<file path="src/rtl/reg_file_scoreboard.sv">
// Register file with N combinational read ports, write-to-read bypass and a
// per-register pending-write counter used by decode for hazard detection.
module reg_file_scoreboard #(
  parameter int XLEN     = 32,
  parameter int NREG     = 32,
  parameter int NREAD    = 2,
  parameter int MAX_PEND = 3,
  localparam int AW      = $clog2(NREG),
  localparam int CW      = $clog2(MAX_PEND + 1)
) (
  input  logic                  clk,
  input  logic                  rst,
  input  logic [NREAD*AW-1:0]   rd_addr,
  output logic [NREAD*XLEN-1:0] rd_data,
  output logic [NREAD-1:0]      rd_busy,
  input  logic                  wr_en,
  input  logic [AW-1:0]         wr_addr,
  input  logic [XLEN-1:0]       wr_data,
  input  logic                  iss_en,
  input  logic [AW-1:0]         iss_addr,
  output logic                  iss_ready,
  output logic [NREG-1:0]       busy_vec,
  output logic                  err_underflow
);

  localparam logic [CW-1:0] PEND_LIMIT = CW'(MAX_PEND);

  logic [XLEN-1:0] regFile [1:NREG-1];
  logic [CW-1:0]   pendReg [NREG];
  logic            errReg;
  logic            issAccept;
  logic [NREG-1:0] incVec;
  logic [NREG-1:0] decVec;

  // A saturated register can still take an issue when a writeback to it
  // retires one pending write in the same cycle.
  assign iss_ready = (iss_addr == '0)
                  || (pendReg[iss_addr] != PEND_LIMIT)
                  || (wr_en && (wr_addr == iss_addr) && (pendReg[iss_addr] != '0));
  assign issAccept = iss_en && iss_ready;
  assign err_underflow = errReg;

  generate
    for (genvar gi = 0; gi < NREG; gi++) begin : gReg
      assign incVec[gi]   = (gi != 0) && issAccept && (iss_addr == AW'(gi));
      assign decVec[gi]   = (gi != 0) && wr_en && (wr_addr == AW'(gi)) && (pendReg[gi] != '0);
      assign busy_vec[gi] = (pendReg[gi] != '0);
    end
  endgenerate

  always_ff @(posedge clk) begin
    if (rst) begin
      for (int r = 1; r < NREG; r++) regFile[r] <= '0;
    end else if (wr_en && (wr_addr != '0)) begin
      regFile[wr_addr] <= wr_data;
    end
  end

  // Entry 0 never sees inc/dec, so it holds zero from reset onwards.
  always_ff @(posedge clk) begin
    for (int r = 0; r < NREG; r++) begin
      if (rst) begin
        pendReg[r] <= '0;
      end else if (incVec[r] && !decVec[r]) begin
        pendReg[r] <= pendReg[r] + CW'(1);
      end else if (decVec[r] && !incVec[r]) begin
        pendReg[r] <= pendReg[r] - CW'(1);
      end
    end
  end

  always_ff @(posedge clk) begin
    if (rst) begin
      errReg <= 1'b0;
    end else if (wr_en && (wr_addr != '0) && (pendReg[wr_addr] == '0)) begin
      errReg <= 1'b1;
    end
  end

  generate
    for (genvar gi = 0; gi < NREAD; gi++) begin : gRead
      logic [AW-1:0]   portAddr;
      logic            wrHit;
      logic [XLEN-1:0] portData;

      assign portAddr = rd_addr[gi*AW +: AW];
      assign wrHit    = wr_en && (wr_addr == portAddr);

      always_comb begin
        portData = '0;
        if (portAddr != '0) begin
          portData = wrHit ? wr_data : regFile[portAddr];
        end
      end

      assign rd_data[gi*XLEN +: XLEN] = portData;
      // The retiring writeback is subtracted so the final write reads as ready.
      assign rd_busy[gi] = (portAddr != '0) && (pendReg[portAddr] > CW'(wrHit));
    end
  endgenerate

endmodule

</file>
<file path="config.mk">
export PLATFORM = ihp-sg13g2
export DESIGN_NAME = reg_file_scoreboard
export DESIGN_NICKNAME = d
export VERILOG_FILES = /design/src/rtl/reg_file_scoreboard.sv
export SDC_FILE = /design/constraint.sdc
export NUM_CORES = 2
export LEC_CHECK = 0
export BUFFER_PORTS_ARGS = -buffer_cell sg13g2_buf_2
export CAP_MARGIN = 20
export CORE_UTILIZATION = 57
export DETAILED_ROUTE_END_ITERATION = 7
export PLACE_DENSITY = 0.79
export SETUP_SLACK_MARGIN = 0.1
export SKIP_LAST_GASP = 1
export SLEW_MARGIN = 20
export SYNTH_ARGS = -nofsm -noshare
export SYNTH_HDL_FRONTEND = slang
export SYNTH_SLANG_ARGS = --single-unit
</file>
<file path="constraint.sdc">
create_clock -name clk -period 1.5 [get_ports clk]
set_input_delay 0.15 -clock clk [delete_from_list [all_inputs] [get_ports clk]]
set_output_delay 0.15 -clock clk [all_outputs]
set_load 0.05 [all_outputs]
</file>
After elaboration in Yosys (flattened, before gate mapping)
Memories as Yosys holds them, arrays and structs flattened.
Cells that the tools add are included.
{ "word_totals": {"output_inout_bits": 100, "mem_bits_rw": 1056, "input_bits": 56, "register_bits": 1, "elab_cells": 753, "n_memories": 2} }
{ "classes": {"n_reduce_logical": 267, "bitwise": 62, "add_sub_neg": 62, "muxes": 291, "eq_ne": 66, "magnitude_cmp": 2} }
{ "mem_list": {"columns": ["name", "words", "word_bits", "read_ports", "rd_ports_with_merged_regs", "write_ports", "line", "text"], "rows": [
  ["regFile", 31, 32, 2, 0, 31, "28", "logic [XLEN-1:0] regFile [1:NREG-1];"],
  ["pendReg", 32, 2, 36, 0, 32, "29", "logic [CW-1:0] pendReg [NREG];"]
]} }
{ "op_table": {"columns": ["cell", "count"], "rows": [
  ["two-way mux 1 bit", 223],
  ["logical AND 1 bit", 164],
  ["== test 5 bit (second input constant)", 32],
  ["two-way mux 32 bit", 5],
  ["two-way mux 2 bit", 62],
  ["== test 5 x 4 -> 1 bit (second input constant)", 16],
  ["nonzero test 2 bit", 33],
  ["adder 2 x 1 -> 2 bit (second input constant)", 31],
  ["zero test 1 bit", 62],
  ["OR 1 bit", 62],
  ["subtractor 2 x 1 -> 2 bit (second input constant)", 31],
  ["== test 5 x 3 -> 1 bit (second input constant)", 8],
  ["OR reduction 32 bit", 1],
  ["== test 5 x 2 -> 1 bit (second input constant)", 4],
  ["== test 5 bit", 3],
  ["nonzero test 5 bit", 3],
  ["== test 5 x 1 -> 1 bit (second input constant)", 2],
  ["zero test 5 bit", 1],
  ["two-way mux 5 bit", 1],
  ["> comparator 2 x 1 -> 1 bit", 2],
  ["zero test 2 bit", 1],
  ["logical OR 1 bit", 2],
  ["!= test 2 bit (second input constant)", 1]
]} }

Logic depth before layout (Yosys ltp)
{ "logic_depth": {"depth_word": 13, "depth_mapped": 13, "mapped_depth_nobuf": 7} }

Worst setup path after synthesis
Ideal clock, no wire load.
{ "synth_path": {"path_type": "input to output", "startpoint": "in rd_addr[0]", "endpoint": "out rd_data[10]", "path_buffers": 3, "required_ps": 1350, "path_slack_ps": -223, "arrival_ps": 1573, "cell_stages": 8, "path_cell_list": "buf_2 buf_4 buf_1 mux4_1 mux4_1 mux2_1 nand2_1 a21oi_1"} }
{ "synth_between": {"elab_chain_cells": 4, "elab_cells_between_ends": 6, "classes_between": "eq/ne: 1; mux: 2; reduce/logical: 2; memory: 1"} }
{ "synth_rtl": {"columns": ["item", "line", "text"], "rows": [
  ["start, declared", "13", "input logic [NREAD*AW-1:0] rd_addr,"],
  ["parallel branches: the longest is 3 deep, another holds memory read (31 x 32 bit)", null, null],
  ["two-way mux 32 bit (*)", "91", "if (portAddr != '0) begin"],
  ["end, declared", "14", "output logic [NREAD*XLEN-1:0] rd_data,"]
]} }
Mark *: on every way between the ends.

==> impl_metrics.ini <==
[synth]
yosysWarnings = 2
synth_top_flop_cell = dfrbpq_1
synth_cell_types = 39
ys_ff_latch = 1055
ys_seq_area_share_pct = 43.9
syn_inst = 6714
syn-cell-area_um2 = 118000
netlist.area_leader.share_pct = 43.9
synth.avg_cell_area_um2 = 17.5
synth_area_leaders = dfrbpq_1, mux4_1, nand2_1
synth_area_leader_cell = dfrbpq_1

[cts]
numCtsBuffers = 181
cts_root_buf = buf_16
cts.sinks = 1055
htree_levels = 5
clk_latency_ps = 420
clock_path_buffers = 4
tritoncts = built
clkTransAtPathRegs_ps = 30

[final_layout]
final_nets = 9051
syn_to_final_growth_pct = 32.7
instances_no_fill = 8998
drive_gt1_share_pct = 21.4
num_antenna_cells = 0

[drt]
drt_wl_total_um = 362000
drc = 0
drtAntennaViolNets = 0
num_vias = 65100
avgViaCountPerCell = 7.23
first_pass_iters = 6
drt_iter0_markers = 7310
post_drt_wl_per_cell_um = 40.3

[job]
max_cap_violations = 0

[placed_design]
placedCellCount = 8646
gp_congestion = 0.578
port_buffers = 154
dp_hpwl_um = 249000
post-place-ws_ps = -741

[critical_path]
cp.required_ps = 1350
end_kind = output pin
cp.buffers_inverters = 1
slowest_delay_ps = 220
cp_top_family = compound AO/OA/AOI/OAI gates
critPathKind = reg2out
crit_fanout = 3
start_kind = register
arrival_ps = 1750
crit_chain = mux4_1, mux2_1, a21oi_1, o21ai_1, nand2_1, a21oi_2, buf_8
slowest_stage = dfrbpq_1

[sta]
slew_violations = 0
tightest_slew_ps = 369
clock_skew_ps = 7.22
hold_viol_final = 0
drv_fanout = 1
post-route-min-period_ps = 1900
timing.final.crit_share_pct = 126
fin_ws_ps = -396
slew_headroom_pct = 85.3
setup_violations = 129
rsz0062_at_grt = yes
fmax_mhz = 528

[grt]
grt_max_degree = 17
antenna_found_initial = 0
grt_pass1_wl_um = 510000
grt_pass1_vias = 60000
overflow = 0
track_usage_pct = 18.6

[floorplan]
ios = 156
rows = 119
taps = 0
coreArea_um2 = 204000
dieArea_um2 = 240000
die_h_um = 490
initial_core_util_pct = 57.7
die_w_um = 490

[status]
violations = max-fanout violations, negative setup slack
outcome = finished with violations

[pwr]
p_per_area_nw_per_um2 = 462
p_leak_nw = 4590
vdd_ir_drop_max_mv = 29.3

[hold_path]
hold_path_class = in2reg
[placed cells by master (no fill, tap or decap), types with 9 or more instances in the layout]
master         Yosys  routed
nand2_1         2185    2117
tiehi              1    1055
o21ai_1         1020    1020
buf_1            489     797
dfrbpq_1        1055     707
mux4_1           612     612
buf_8             11     450
buf_2            296     388
dfrbpq_2           0     348
buf_16             4     314
a21oi_2            2     145
a21oi_1          258     115
buf_4             37      95
mux2_1           125      92
nor2_1           100      88
inv_1             87      86
nand2_2            0      68
nand3_1           39      39
and2_1            40      38
a22oi_1           37      37
nor3_1            53      37
nor2b_1           59      35
mux2_2             0      33
nor2b_2            2      26
nand3b_1          24      24
nand4_1           22      22
dlygate4sd3_1      0      22
nand2b_1          19      19
nor4_2             3      17
nor3_2             1      17
a221oi_1          16      16
or2_1             22      15
nor4_1            28      14
xor2_1            13      13
nor2_2             1      13
or4_1             11      11
a21o_1            10      10
xnor2_1            9       9
[kinds of logic after synthesis]
kind of cell           after synthesis  share of synthesized area (%)
buffers and inverters              925                           6.53
other                                2                         0.0123
flip-flops                        1055                           43.9
AND/OR/NAND/NOR                   2630                           17.1
multiplexers                       737                           21.7
AO/OA/AOI/OAI                     1343                           10.5
XOR/XNOR                            22                          0.271
[Yosys cell counts (10+ instances only)]
library cell,number
buf_8,11
nand4_1,22
or2_1,22
buf_4,37
xor2_1,13
nand2b_1,19
nor2b_1,59
buf_2,296
and2_1,40
a22oi_1,37
a221oi_1,16
mux2_1,125
nor2_1,100
a21o_1,10
inv_1,87
dfrbpq_1,1055
or4_1,11
a21oi_1,258
nand3b_1,24
o21ai_1,1020
nand2_1,2185
mux4_1,612
nor3_1,53
nor4_1,28
buf_1,489
nand3_1,39
and3_1,10
[worst reg2reg max path, stage by stage (launching register included)]
cell      delay [ps]
dfrbpq_2         180
and2_1            80
mux4_1           220
a22oi_1          160
buf_1            130
buf_1             90
buf_1             70
buf_1             70
a21oi_2           90
buf_1            110
nor4_2           120
buf_2            130
mux2_1           170
mux2_1           130
[registers in the layout (all words and copies together), names as in the netlist]
name	cells
regFile	992
pendReg	62
err_underflow	1
[where the power goes]
group	total (mW)	internal, mW	switching (mW)
logic	6.29	3.26	3.03
clock network	27.4	18.0	9.46
registers	38.5	38.4	0.113
total	72.3	59.7	12.6
[routing by layer]
layer   wire length [um]  share of wire, %  vias to the layer above  track usage, %
Metal1                 -                 -                    28300               -
Metal2            161000                45                    30400            45.0
Metal3            144000                40                     6067            26.8
Metal4             54600                15                      249            4.36
Metal5              2390              0.66                        -           0.178
[path summary, 6_finish.rpt]
check	from	to	slack, ps	depth (start not counted)
max	regFile[14][13]$_SDFFCE_PN0P_	rd_data[13]	-400	7
min	wr_data[25]	regFile[7][25]$_SDFFCE_PN0P_	70	3
max reg2reg	pendReg[31][0]$_DFFE_PP_	pendReg[30][0]$_DFFE_PP_	-370	13
min reg2reg	err_underflow$_SDFFE_PP0P_	err_underflow$_SDFFE_PP0P_	290	2
[per-stage QoR]
| step | power, mW | TNS (ps) | hold slack (ps) | util (%) | area (um2) |
|---|---|---|---|---|---|
| floorplan | 42.5 | 0 | 281 | - | 126000 |
| global placement | 44.3 | -66400 | 273 | 69.6 | 142000 |
| detailed placement | 44.4 | -92920 | 284 | 69.7 | 142000 |
| CTS | 71.4 | -20060 | 0.327 | 75.7 | 155000 |
| global route | 73.2 | -34520 | 15.9 | 76.5 | 156000 |
| finish | 72.3 | -25060 | 67.3 | 76.5 | 156000 |
[timing repair]
item	CTS	global route
setup buffers	74	71
endpoints found under the setup margin	135	167
hold buffers	22	0
resized for setup	679	268
hold endpoints to repair	63	0
pin swaps	162	124
cloned	0	0
[cell type report]
type | instances | area, um2
Fill cell | 7027 | 48000
Clock inverter | 1 | 5.44
Sequential cell | 1055 | 52300
Multi-Input combinational cell | 4732 | 59900
Timing Repair Buffer | 1881 | 27500
Inverter | 88 | 484
Clock buffer | 185 | 8390
Tie cell | 1056 | 7660
Power figures use the tool's default switching activity.
